[src/rtl/fp_mul_pipe.sv]
// rtl/fp_mul_pipe.sv - 3-stage pipelined floating-point multiplier with valid/ready handshake
//
// Purpose: multiplies two packed {sgn, exp, mant} operands. Denormals are treated
// as zero and results that would be denormal flush to +0. Rounding is truncate or
// round-to-nearest-even, chosen per item.
//
// Ports:
//   clk_i, rst_ni               clock, asynchronous active-low reset
//   in_valid_i / in_ready_o     operand handshake
//   op_a_i, op_b_i, rnd_rne_i   operands and rounding mode (1 = RNE)
//   out_valid_o / out_ready_i   result handshake
//   result_o, flags_o           product and {invalid, overflow, underflow}
module fp_mul_pipe #(
    parameter int ExpW  = 8,
    parameter int MantW = 7,
    localparam int W    = 1 + ExpW + MantW
) (
    input  logic         clk_i,
    input  logic         rst_ni,
    input  logic         in_valid_i,
    output logic         in_ready_o,
    input  logic [W-1:0] op_a_i,
    input  logic [W-1:0] op_b_i,
    input  logic         rnd_rne_i,
    output logic         out_valid_o,
    input  logic         out_ready_i,
    output logic [W-1:0] result_o,
    output logic [2:0]   flags_o
);

    localparam int PW   = 2 * MantW + 2;
    localparam int EW2  = ExpW + 2;
    localparam int BIAS = (1 << (ExpW - 1)) - 1;
    localparam int EMAX = (1 << ExpW) - 1;

    // Ready chain: a stage can load when it is empty or its content moves on.
    logic s1_valid_q, s2_valid_q, s3_valid_q;
    logic s1_rdy, s2_rdy, s3_rdy;

    assign s3_rdy     = !s3_valid_q || out_ready_i;
    assign s2_rdy     = !s2_valid_q || s3_rdy;
    assign s1_rdy     = !s1_valid_q || s2_rdy;
    assign in_ready_o = s1_rdy;

    // ---------------- S1: classify and multiply ----------------
    logic [ExpW-1:0]  exp_a, exp_b;
    logic [MantW-1:0] mant_a, mant_b;
    logic             zero_a, zero_b, inf_a, inf_b, nan_a, nan_b;
    logic             s1_inv_d, s1_zero_d, s1_inf_d, s1_sgn_d;
    logic [PW-1:0]    s1_prod_d;
    logic [EW2-1:0]   s1_exp_d;

    assign exp_a  = op_a_i[W-2 -: ExpW];
    assign exp_b  = op_b_i[W-2 -: ExpW];
    assign mant_a = op_a_i[MantW-1:0];
    assign mant_b = op_b_i[MantW-1:0];
    assign zero_a = (exp_a == '0);
    assign zero_b = (exp_b == '0);
    assign inf_a  = (&exp_a) && (mant_a == '0);
    assign inf_b  = (&exp_b) && (mant_b == '0);
    assign nan_a  = (&exp_a) && (mant_a != '0);
    assign nan_b  = (&exp_b) && (mant_b != '0);

    assign s1_inv_d  = nan_a || nan_b || (inf_a && zero_b) || (zero_a && inf_b);
    assign s1_zero_d = zero_a || zero_b;
    assign s1_inf_d  = inf_a || inf_b;
    assign s1_sgn_d  = op_a_i[W-1] ^ op_b_i[W-1];
    assign s1_prod_d = PW'({1'b1, mant_a}) * PW'({1'b1, mant_b});
    assign s1_exp_d  = EW2'(exp_a) + EW2'(exp_b);

    logic           s1_inv_q, s1_zero_q, s1_inf_q, s1_sgn_q, s1_rne_q;
    logic [PW-1:0]  s1_prod_q;
    logic [EW2-1:0] s1_exp_q;

    always_ff @(posedge clk_i or negedge rst_ni) begin
        if (!rst_ni) begin
            s1_valid_q <= 1'b0;
            s1_inv_q   <= 1'b0;
            s1_zero_q  <= 1'b0;
            s1_inf_q   <= 1'b0;
            s1_sgn_q   <= 1'b0;
            s1_rne_q   <= 1'b0;
            s1_prod_q  <= '0;
            s1_exp_q   <= '0;
        end else if (s1_rdy) begin
            s1_valid_q <= in_valid_i;
            if (in_valid_i) begin
                s1_inv_q  <= s1_inv_d;
                s1_zero_q <= s1_zero_d;
                s1_inf_q  <= s1_inf_d;
                s1_sgn_q  <= s1_sgn_d;
                s1_rne_q  <= rnd_rne_i;
                s1_prod_q <= s1_prod_d;
                s1_exp_q  <= s1_exp_d;
            end
        end
    end

    // ---------------- S2: normalise and round ----------------
    logic             norm;
    logic [PW-2:0]    nprod;     // product with the leading 1 dropped
    logic [MantW-1:0] mant_t;
    logic             guard, sticky, inc, carry;
    logic [MantW-1:0] s2_mant_d;
    logic [EW2-1:0]   s2_exp_d;

    assign norm   = s1_prod_q[PW-1];
    assign nprod  = norm ? s1_prod_q[PW-2:0] : {s1_prod_q[PW-3:0], 1'b0};
    assign mant_t = nprod[PW-2 -: MantW];
    assign guard  = nprod[PW-2-MantW];
    assign sticky = |nprod[PW-3-MantW:0];
    assign inc    = s1_rne_q && guard && (sticky || mant_t[0]);
    assign {carry, s2_mant_d} = {1'b0, mant_t} + (MantW + 1)'(inc);
    // Wraps modulo 2^EW2, which is exactly the two's complement signed result.
    assign s2_exp_d = s1_exp_q + EW2'(norm) + EW2'(carry) - EW2'(BIAS);

    logic             s2_inv_q, s2_zero_q, s2_inf_q, s2_sgn_q;
    logic [MantW-1:0] s2_mant_q;
    logic [EW2-1:0]   s2_exp_q;

    always_ff @(posedge clk_i or negedge rst_ni) begin
        if (!rst_ni) begin
            s2_valid_q <= 1'b0;
            s2_inv_q   <= 1'b0;
            s2_zero_q  <= 1'b0;
            s2_inf_q   <= 1'b0;
            s2_sgn_q   <= 1'b0;
            s2_mant_q  <= '0;
            s2_exp_q   <= '0;
        end else if (s2_rdy) begin
            s2_valid_q <= s1_valid_q;
            if (s1_valid_q) begin
                s2_inv_q  <= s1_inv_q;
                s2_zero_q <= s1_zero_q;
                s2_inf_q  <= s1_inf_q;
                s2_sgn_q  <= s1_sgn_q;
                s2_mant_q <= s2_mant_d;
                s2_exp_q  <= s2_exp_d;
            end
        end
    end

    // ---------------- S3: special cases and output register ----------------
    logic [W-1:0] res_d;
    logic [2:0]   flags_d;

    always_comb begin
        res_d   = '0;
        flags_d = 3'b000;
        if (s2_inv_q) begin
            res_d   = {1'b0, {ExpW{1'b1}}, 1'b1, {(MantW - 1){1'b0}}};
            flags_d = 3'b100;
        end else if (s2_zero_q) begin
            res_d   = '0;
        end else if (s2_inf_q) begin
            res_d   = {s2_sgn_q, {ExpW{1'b1}}, {MantW{1'b0}}};
        end else if ($signed(s2_exp_q) <= $signed(EW2'(0))) begin
            res_d   = '0;
            flags_d = 3'b001;
        end else if ($signed(s2_exp_q) >= $signed(EW2'(EMAX))) begin
            res_d   = {s2_sgn_q, {ExpW{1'b1}}, {MantW{1'b0}}};
            flags_d = 3'b010;
        end else begin
            res_d   = {s2_sgn_q, s2_exp_q[ExpW-1:0], s2_mant_q};
        end
    end

    logic [W-1:0] res_q;
    logic [2:0]   flags_q;

    always_ff @(posedge clk_i or negedge rst_ni) begin
        if (!rst_ni) begin
            s3_valid_q <= 1'b0;
            res_q      <= '0;
            flags_q    <= 3'b000;
        end else if (s3_rdy) begin
            s3_valid_q <= s2_valid_q;
            if (s2_valid_q) begin
                res_q   <= res_d;
                flags_q <= flags_d;
            end
        end
    end

    assign out_valid_o = s3_valid_q;
    assign result_o    = res_q;
    assign flags_o     = flags_q;

endmodule
[config.mk]
export PLATFORM = asap7
export DESIGN_NAME = fp_mul_pipe
export DESIGN_NICKNAME = d
export VERILOG_FILES = /design/src/rtl/fp_mul_pipe.sv
export SDC_FILE = /design/constraint.sdc
export NUM_CORES = 1
export LEC_CHECK = 0
export BUFFER_PORTS_ARGS = -buffer_cell BUFx4_ASAP7_75t_R
export CORE_MARGIN = 1
export CORE_UTILIZATION = 65
export CORNER = BC
export CTS_BUF_LIST = BUFx4_ASAP7_75t_R BUFx8_ASAP7_75t_R
export DETAILED_ROUTE_END_ITERATION = 8
export GPL_ROUTABILITY_DRIVEN = 0
export GPL_TIMING_DRIVEN = 0
export MAX_ROUTING_LAYER = M5
export PLACE_DENSITY_LB_ADDON = 0.25
export SLEW_MARGIN = 10
export SYNTH_ARGS = -nofsm -noshare
export SYNTH_HDL_FRONTEND = slang
export SYNTH_SLANG_ARGS = --single-unit
[constraint.sdc]
# times in ps, capacitances in fF
create_clock -name clk_i -period 920 [get_ports clk_i]
set_input_delay 138 -clock clk_i [delete_from_list [all_inputs] [get_ports clk_i]]
set_output_delay 138 -clock clk_i [all_outputs]
set_load 2 [all_outputs]
==> impl_metrics.toml, run 1 <==
[outcome]
status = "complete, no violations"

[sta]
fin_worst_skew_ps = 3.10
fin_crit_sh = 0.646
tightest_slew_ps = 161
tns_ps = 0
setup_viol = 0
finalHoldViolations = 0
rsz0062_at_grt = "no"
slew-limit-headroom = 0.496
min_period_ps = 595
timing.fmax_ghz = 1.68
slew_violations = 0
worst_slack_ps = 325

[cts]
clk_path_buf_depth = 2
clk_latency_ps = 47
htree_levels = 3
clkTransAtPathRegs_ps = 15
cts-root-buf = "BUFx4"
cts_buffers = 9
cts_sinks = 73
cts_resized = 0
tritoncts = "done"
postCtsSetupBuffers = 0
hold_buffers = 0

[die]
ioPinCount = 58
initial_core_util = 0.666
core_sq_um = 137
rows = 43
die_w_um = 13.9
die_y_um = 13.9
dieArea_sq_um = 192

[critical_path]
cp.arrival_ps = 628
worst-setup-path-type = "primary input to flop"
path_common_cell = "FAx1"
worst_setup_path_start_kind = "primary input"
path_buf_inv = 3
crit_family = "adder cells"
crit_fanout = 10
endpoint_kind = "flop"
crit_chain = "BUFx3, BUFx2, AND2x2, FAx1, FAx1, FAx1, INVx1, FAx1, OA21x2, OAI22x1, AO21x1, AO22x1, AO221x1, AND4x1, OA22x2"
critPathSlowestCell = "FAx1"
cp.required_ps = 953
slowest_delay_ps = 88

[routing]
drc_errors = 0
wl_per_cell_um = 1.71
vias = 6136
drt-initial-drc-count = 103
routed-wl-m4_um = 105
drt-total-wl_um = 1550
wl_m2_um = 504
viasPerCell = 6.78
wl_m3_um = 885
drtPass1Iterations = 4
ant_nets = 0

[synth]
async_flop_share = 1.00
netlist_instances = 685
synth_top_cell_area_share = 0.303
syn_area_sq_um = 91.4
ys_seq_area_frac = 0.303
synth_cell_types = 43
syn_avg_cell_area_sq_um = 0.133
synth_area_leaders = "DFFASRHQNx1 30%, FAx1 8.0%, XNOR2x2 6.7%"
synth_ff_type = "DFFASRHQNx1"
yosys.area.top_type = "DFFASRHQNx1"
yosys_warnings = 1
ys_ff_latch = 73

[placed_design]
port_buffers = 48
place_hpwl_um = 1290
dpl_cell_area_sq_um = 102
place_worst_setup_slack_ps = 276
placed_cells = 891

[cells_and_area]
regArea_sq_um = 27.7
layout-drive-gt1-share = 0.359
diodes = 0
stdcell_area_sq_um = 103
synthToLayoutAreaGrowth_pct = 13.1
num-fill-cells = 714
layout.cells.non_filler = 905
nets = 889
layout_commonest_cell = "INVx1"
final_cell_mix = "79 x INVx1, 73 x DFFASRHQNx1, 73 x TIEHIx1"
multi_input_area_sq_um = 57.4

[pwr]
total_power_w = 0.000663
powerDensity_nw_per_um2 = 6410
p_leak_nw = 60.6
peakVddDrop_v = 0.00189

[global_route]
grt_pass1_wl_um = 2680
grt_pass1_vias = 6058
overflow = 0
grt_start_max_net_pins = 74
grt_usage = 0.134

[worst_hold_path]
hold_path_class = "flop to flop"

[job]
cap_violations = 0
==> synth_stat cells (2+ instances only) <==
master,instances
INVx1,79
DFFASRHQNx1,73
AND2x2,66
AO21x1,60
NAND2x1,49
XNOR2x2,38
FAx1,36
NOR2x1,34
OA21x2,30
BUFx2,29
AND3x1,23
XOR2x2,20
MAJx2,19
AOI21x1,16
OAI21x1,16
OR3x1,13
OR4x1,11
OR2x2,9
OAI22x1,8
AND4x1,7
OR5x1,5
AND5x1,4
AO221x1,4
AO31x2,4
BUFx3,4
AOI211x1,3
AOI22x1,3
OA22x2,3
AO21x2,2
NAND3x1,2
NOR3x1,2
OA211x2,2
==> power by group <==
| part | switching, W | internal [W] | total (W) | leakage [nW] |
|---|---|---|---|---|
| combinational | 0.000180 | 0.000212 | 0.000392 | 50.9 |
| clock | 0.0000404 | 0.0000323 | 0.0000727 | 1.06 |
| sequential | 0.0000370 | 0.000161 | 0.000198 | 8.63 |
| total | 0.000258 | 0.000405 | 0.000663 | 60.6 |
==> flip-flops by register name (all words and copies together) (netlist names) <==
register and flops:
s1_rne_q 1, s2_mant_q 7, s2_exp_q 10, s1_valid_q 1, s2_zero_q 1, s2_inf_q 1, s1_zero_q 1, s1_prod_q 16
s1_inv_q 1, s1_sgn_q 1, s1_exp_q 9, s2_valid_q 1, flags_o 3, result_o 16, s1_inf_q 1, out_valid_o 1
s2_sgn_q 1, s2_inv_q 1
==> through the flow <==
step           utilization  hold WS [ps]
3_5_place_dp         0.743          38.6
4_1_cts              0.753          38.8
3_3_place_gp         0.743          37.4
2_1_floorplan            -          36.2
6_report             0.753          38.7
5_1_grt              0.753          40.2
==> metal layers <==
| layer | up-vias | part of all wire | track usage |
|---|---|---|---|
| M6 | 0 | 0 | - |
| M7 | - | 0 | - |
| M2 | 3385 | 0.32 | 0.209 |
| M3 | 319 | 0.57 | 0.239 |
| M4 | 58 | 0.068 | 0.0176 |
| M5 | 0 | 0.035 | 0.0310 |
| M1 | 2374 | - | - |
==> worst paths after layout <==
kind | start | endpoint | slack (ps) | cells after the start
max | op_b_i[5] | s1_prod_q[15] | 325 | 15
min | s1_prod_q[2] | s1_prod_q[2] | 39 | 1
max reg2reg | s1_prod_q[15] | s2_exp_q[8] | 538 | 14
min reg2reg | s1_prod_q[2] | s1_prod_q[2] | 39 | 1
max in group asynchronous | rst_ni | s1_rne_q | 769 | 1
min in group asynchronous | rst_ni | result_o[15] | 107 | 1
==> cell type report <==
| cell class | count | area share |
|---|---|---|
| flip-flops and latches | 73 | 0.268 |
| well taps | 86 | 0.0243 |
| clock buffers | 11 | 0.0116 |
| plain buffers | 35 | 0.0264 |
| clock inverters | 3 | 0.00212 |
| tie cells | 73 | 0.0309 |
| inverters | 80 | 0.0340 |
| repair buffers | 48 | 0.0474 |
| multi-input cells | 496 | 0.556 |
==> logic make-up after synthesis <==
kind of cell,count (synthesis),share of synthesized area
buf+inv,115,0.0683
flops,73,0.303
compound gates,156,0.191
fa+ha+maj,55,0.108
xor+xnor,59,0.104
other cells,1,0.000479
simple gates,226,0.226
Note: power is estimated with default switching activity, not from simulation.
==> run 2: changes to the inputs <==
--- a/config.mk
+++ b/config.mk
@@ -7,7 +7,7 @@
 export LEC_CHECK = 0
 export BUFFER_PORTS_ARGS = -buffer_cell BUFx4_ASAP7_75t_R
 export CORE_MARGIN = 1
-export CORE_UTILIZATION = 65
+export CORE_UTILIZATION = 62
 export CORNER = BC
 export CTS_BUF_LIST = BUFx4_ASAP7_75t_R BUFx8_ASAP7_75t_R
 export DETAILED_ROUTE_END_ITERATION = 8
==> constraint.sdc (replaced) <==
# times in ps, capacitances in fF
create_clock -name clk_i -period 603 [get_ports clk_i]
set_input_delay 90.45 -clock clk_i [delete_from_list [all_inputs] [get_ports clk_i]]
set_output_delay 90.45 -clock clk_i [all_outputs]
set_load 2 [all_outputs]
==> impl_metrics.toml, run 2 (synthesized netlist as in run 1, its figures left out) <==
[sta]
rsz0062_at_grt = "no"
fin_crit_sh = 0.914
hold_slack_ps = 38.4
timing.fmax_ghz = 1.81
fin_worst_skew_ps = 3.22
tns_ps = 0
tightest_slew_ps = 144
min_period_ps = 551
slew-limit-headroom = 0.550
setup_viol = 0
finalHoldViolations = 0
slew_violations = 0

[cts]
clk_path_buf_depth = 2
postCtsSetupBuffers = 0
cts_resized = 0
clk_latency_ps = 47
cts_sinks = 73
htree_levels = 3
cts-root-buf = "BUFx4"
clkTransAtPathRegs_ps = 17
cts_buffers = 9
tritoncts = "done"
hold_buffers = 0

[cells_and_area]
layout.cells.non_filler = 909
layout_commonest_cell = "INVx1"
num-fill-cells = 777
layout-drive-gt1-share = 0.361
diodes = 0
synthToLayoutAreaGrowth_pct = 13.5
stdcell_area_sq_um = 104
final_cell_mix = "79 x INVx1, 73 x DFFASRHQNx1, 73 x TIEHIx1"
nets = 889

[outcome]
status = "complete, no violations"

[routing]
ant_nets = 0
wl_per_cell_um = 1.70
drt-total-wl_um = 1540
routed-wl-m4_um = 107
drc_errors = 0
wl_m2_um = 505
wl_m3_um = 884
drt-initial-drc-count = 121
vias = 6160
drtPass1Iterations = 4
viasPerCell = 6.78

[critical_path]
path_common_cell = "FAx1"
crit_chain = "BUFx3, BUFx2, AND2x2, FAx1, FAx1, FAx1, INVx1, FAx1, OA21x2, OAI22x1, AO21x1, AO22x1, AO221x1, AND4x1, OA22x2"
r2r_slack_ps = 220
cp.required_ps = 636
r2r_cells = 14
worst_setup_path_start_kind = "primary input"
rr_endpoint = "s2_exp_q[8]"
endpoint_kind = "flop"
worst-setup-path-type = "primary input to flop"
cp.arrival_ps = 584
r2r_start = "s1_prod_q[15]"
crit_family = "adder cells"
slowest_delay_ps = 92
critPathSlowestCell = "FAx1"
path_buf_inv = 3
crit_fanout = 10

[worst_hold_path]
min-delay-start = "s1_prod_q[2]"
hold_path_class = "flop to flop"
hold_depth = 1
min_delay_worst_endpoint = "s1_prod_q[2]"

[pwr]
pwr-share-clk = 0.123
p_seq_frac = 0.293
power.switching_w = 0.000397
p_leak_nw = 60.9
powerDensity_nw_per_um2 = 9900
switching_share = 0.387
comb_power_share = 0.584
peakVddDrop_v = 0.00305
p_int_w = 0.000630
total_power_w = 0.00103

[global_route]
grt_start_max_net_pins = 74
grt_pass1_wl_um = 2630
grt_pass1_vias = 6094
grt_usage = 0.129
overflow = 0

[die]
die_w_um = 14.1
rows = 44
core_sq_um = 144
die_y_um = 14.1
initial_core_util = 0.636
ioPinCount = 58
dieArea_sq_um = 200

[placed_design]
placed_cells = 893
dpl_cell_area_sq_um = 102
place_hpwl_um = 1290
port_buffers = 48

[job]
cap_violations = 0
[run 2: cell types whose count changed in the layout (fill, tap and decap cells not counted)]
cell and delta:
BUFx4 -1, BUFx8 +2, INVx4 +1
[run 2: how the worst max path moves through the flow]
stage / slack (ps) / end / depth (start not counted) / startpoint
after floorplan: 43 / s1_prod_q[15] / 15 / op_b_i[5]
after global placement: 11 / s1_prod_q[15] / 15 / op_b_i[5]
after detailed placement: 4 / s1_prod_q[15] / 15 / op_b_i[5]
after CTS: 52 / s1_prod_q[15] / 15 / op_b_i[5]
after global routing: 33 / s1_prod_q[15] / 15 / op_b_i[5]
final: 52 / s1_prod_q[15] / 15 / op_b_i[5]
[run 2: stage by stage]
| step | utilization | setup slack (ps) |
|---|---|---|
| after detailed placement | 0.710 | 3.55 |
| after global routing | 0.722 | 33.3 |
| after global placement | 0.710 | 11.4 |
| after floorplan | - | 43.4 |
| after CTS | 0.722 | 52.2 |
| final | 0.722 | 51.9 |
[run 2: cell type report]
cell class              count  area, sq um  area share
clock inverters             4        0.306     0.00295
multi-input cells         496         57.4       0.554
flip-flops and latches     73         27.7       0.267
repair buffers             48         4.90      0.0472
inverters                  80         3.51      0.0339
clock buffers              12         1.44      0.0139
plain buffers              35         2.73      0.0263
tie cells                  73         3.19      0.0308
well taps                  88         2.57      0.0247
[run 2: power groups by stage]
stage	registers (W)	clock network [W]	logic [W]
floorplan	0.000298	0	0.000533
global placement	0.000304	0	0.000592
detailed placement	0.000306	0	0.000601
CTS	0.000301	0.000126	0.000601
global route	0.000305	0.000131	0.000626
finish	0.000301	0.000126	0.000600
[run 2: worst register-to-register path: cells and delay by family (launching register included)]
family,cells,stage delay [ps]
buffers and inverters,1,23
adders and majority gates,1,24
DFF,1,55
xor gates and xnor gates,1,20
AOI/OAI and AO/OA,2,35
and+or+nand+nor,9,212
[run 2: layer usage]
layer | GRT usage | share of wire | vias up
M1 | - | - | 2377
M2 | 0.196 | 0.33 | 3453
M3 | 0.236 | 0.57 | 289
M4 | 0.0193 | 0.069 | 41
M5 | 0.0242 | 0.029 | 0
M6 | - | 0 | 0
M7 | - | 0 | -
==> run 3: changes to the inputs <==
--- a/config.mk
+++ b/config.mk
@@ -5,9 +5,10 @@
 export SDC_FILE = /design/constraint.sdc
 export NUM_CORES = 1
 export LEC_CHECK = 0
+export ABC_AREA = 1
 export BUFFER_PORTS_ARGS = -buffer_cell BUFx4_ASAP7_75t_R
 export CORE_MARGIN = 1
-export CORE_UTILIZATION = 62
+export CORE_UTILIZATION = 50
 export CORNER = BC
 export CTS_BUF_LIST = BUFx4_ASAP7_75t_R BUFx8_ASAP7_75t_R
 export DETAILED_ROUTE_END_ITERATION = 8
==> impl_metrics.toml, run 3 <==
[sta]
min_period_ps = 496
tightest_slew_ps = 154
rsz0062_at_grt = "no"
slew_violations = 0
tns_ps = 0
slew-limit-headroom = 0.517
fin_crit_sh = 0.823
timing.fmax_ghz = 2.02
finalHoldViolations = 0
setup_viol = 0
fin_worst_skew_ps = 3.17
worst_slack_ps = 107
hold_slack_ps = 39.6

[cts]
postCtsSetupBuffers = 0
tritoncts = "done"
clkTransAtPathRegs_ps = 19
cts-root-buf = "BUFx4"
cts_buffers = 9
htree_levels = 3
clk_path_buf_depth = 2
cts_sinks = 73
hold_buffers = 0
clk_latency_ps = 47
cts_resized = 0

[cells_and_area]
num-fill-cells = 970
final_cell_mix = "129 x INVx1, 73 x DFFASRHQNx1, 73 x TIEHIx1"
nets = 905
diodes = 0
multi_input_area_sq_um = 52.4
synthToLayoutAreaGrowth_pct = 14.5
layout_commonest_cell = "INVx1"
regArea_sq_um = 27.7
layout-drive-gt1-share = 0.293

[routing]
drt-total-wl_um = 1510
drc_errors = 0
drtPass1Iterations = 4
ant_nets = 0
wl_per_cell_um = 1.62
viasPerCell = 6.37
vias = 5941
drt-initial-drc-count = 151

[synth]
yosysMostFrequentCell = "INVx1"
synth_commonest_cells = "129 x INVx1, 73 x DFFASRHQNx1, 61 x AO21x1"
syn_area_sq_um = 88.4
synth_cell_types = 39
synth_area_leaders = "DFFASRHQNx1 31%, FAx1 8.3%, INVx1 6.4%"
synth_top_cell_area_share = 0.313
ys_ff_latch = 73
async_flop_share = 1.00
synth_ff_type = "DFFASRHQNx1"
ys_seq_area_frac = 0.313
netlist_instances = 699
yosys_warnings = 1
yosys.area.top_type = "DFFASRHQNx1"
syn_avg_cell_area_sq_um = 0.126

[critical_path]
slowest_delay_ps = 61
crit_fanout = 9
crit_chain = "BUFx4, BUFx2, AND2x2, FAx1, INVx1, FAx1, FAx1, FAx1, NOR2x1, INVx1, NAND2x1, NOR2x1, AO21x1, AO21x1, AND3x1, MAJx2, OAI21x1, NAND2x1, AOI21x1"
worst-setup-path-type = "primary input to flop"
path_common_cell = "FAx1"
endpoint_kind = "flop"
cp.required_ps = 635
path_buf_inv = 4
crit_family = "adder cells"
critPathSlowestCell = "FAx1"
cp.arrival_ps = 528
worst_setup_path_start_kind = "primary input"

[die]
die_w_um = 15.3
ioPinCount = 58
dieArea_sq_um = 234
core_sq_um = 171
die_y_um = 15.3
initial_core_util = 0.516
rows = 48

[global_route]
grt_pass1_wl_um = 2590
overflow = 0
grt_pass1_vias = 5894
grt_start_max_net_pins = 74
grt_usage = 0.109

[placed_design]
port_buffers = 50
place_worst_setup_slack_ps = 56.9
place_hpwl_um = 1270

[worst_hold_path]
hold_path_class = "flop to flop"

[pwr]
peakVddDrop_v = 0.00249
comb_power_share = 0.568
p_seq_frac = 0.296
p_int_w = 0.000551
pwr-share-clk = 0.136
switching_share = 0.409
power.switching_w = 0.000382
p_leak_nw = 56.0
powerDensity_nw_per_um2 = 9220
total_power_w = 0.000934

[job]
cap_violations = 0

[outcome]
status = "complete, no violations"
[run 3: cell types whose count changed in the layout (fill, tap and decap cells not counted), sizes merged, moves of 13 or more]
cell / previous run / this run
INV: 84 / 137
XNOR2: 38 / 5
OAI21: 16 / 34
NOR2: 34 / 60
AOI21: 16 / 29
MAJ: 19 / 3
[run 3: layout make-up]
type,count,area share
Sequential cell,73,0.273
Inverter,133,0.0582
Timing Repair Buffer,50,0.0504
Tie cell,73,0.0315
Tap cell,96,0.0277
Clock inverter,4,0.00303
Multi-Input combinational cell,464,0.518
Clock buffer,12,0.0143
Buffer,28,0.0236
[run 3: worst paths after layout]
check	slack, ps	cells after the start	to	start
hold reg to reg	40	1	s1_prod_q[2]	s1_prod_q[2]
hold / removal	40	1	s1_prod_q[2]	s1_prod_q[2]
max in group asynchronous	498	1	s1_exp_q[5]	rst_ni
setup reg to reg	224	17	s2_exp_q[8]	s1_prod_q[15]
min in group asynchronous	63	1	result_o[4]	rst_ni
setup / recovery	107	19	s1_prod_q[13]	op_b_i[2]
[run 3: logic make-up (layout without fill, tap and decap cells)]
family / count (synthesis) / in the layout / synth area share
compound gates: 184 / 184 / 0.221
xor+xnor: 34 / 34 / 0.0617
fa+ha+maj: 39 / 39 / 0.0876
buf+inv: 161 / 227 / 0.0937
flops: 73 / 73 / 0.313
other cells: 1 / 73 / 0.000495
simple gates: 207 / 207 / 0.222
[run 3: routing by layer]
| layer | GRT usage | wire length, um | share of wire |
|---|---|---|---|
| M7 | - | 0 | 0 |
| M6 | - | 0 | 0 |
| M3 | 0.192 | 844 | 0.56 |
| M4 | 0.0144 | 86 | 0.057 |
| M2 | 0.176 | 536 | 0.36 |
| M5 | 0.0196 | 41 | 0.027 |
[run 3: power groups by stage]
stage                     sequential, W  clock, W  combinational (W)
after detailed placement       0.000281         0           0.000533
after global placement         0.000279         0           0.000527
after floorplan                0.000274         0           0.000466
final                          0.000276  0.000127           0.000531
after CTS                      0.000277  0.000127           0.000534
after global routing           0.000279  0.000134           0.000558
[run 3: through the flow]
| step | area, sq um | cells | utilization |
|---|---|---|---|
| final | 101 | 933 | 0.590 |
| after global routing | 101 | 933 | 0.590 |
| after CTS | 101 | 933 | 0.590 |
| after detailed placement | 99.5 | 917 | 0.580 |
| after global placement | 99.5 | 917 | 0.580 |
| after floorplan | 91.6 | 771 | - |
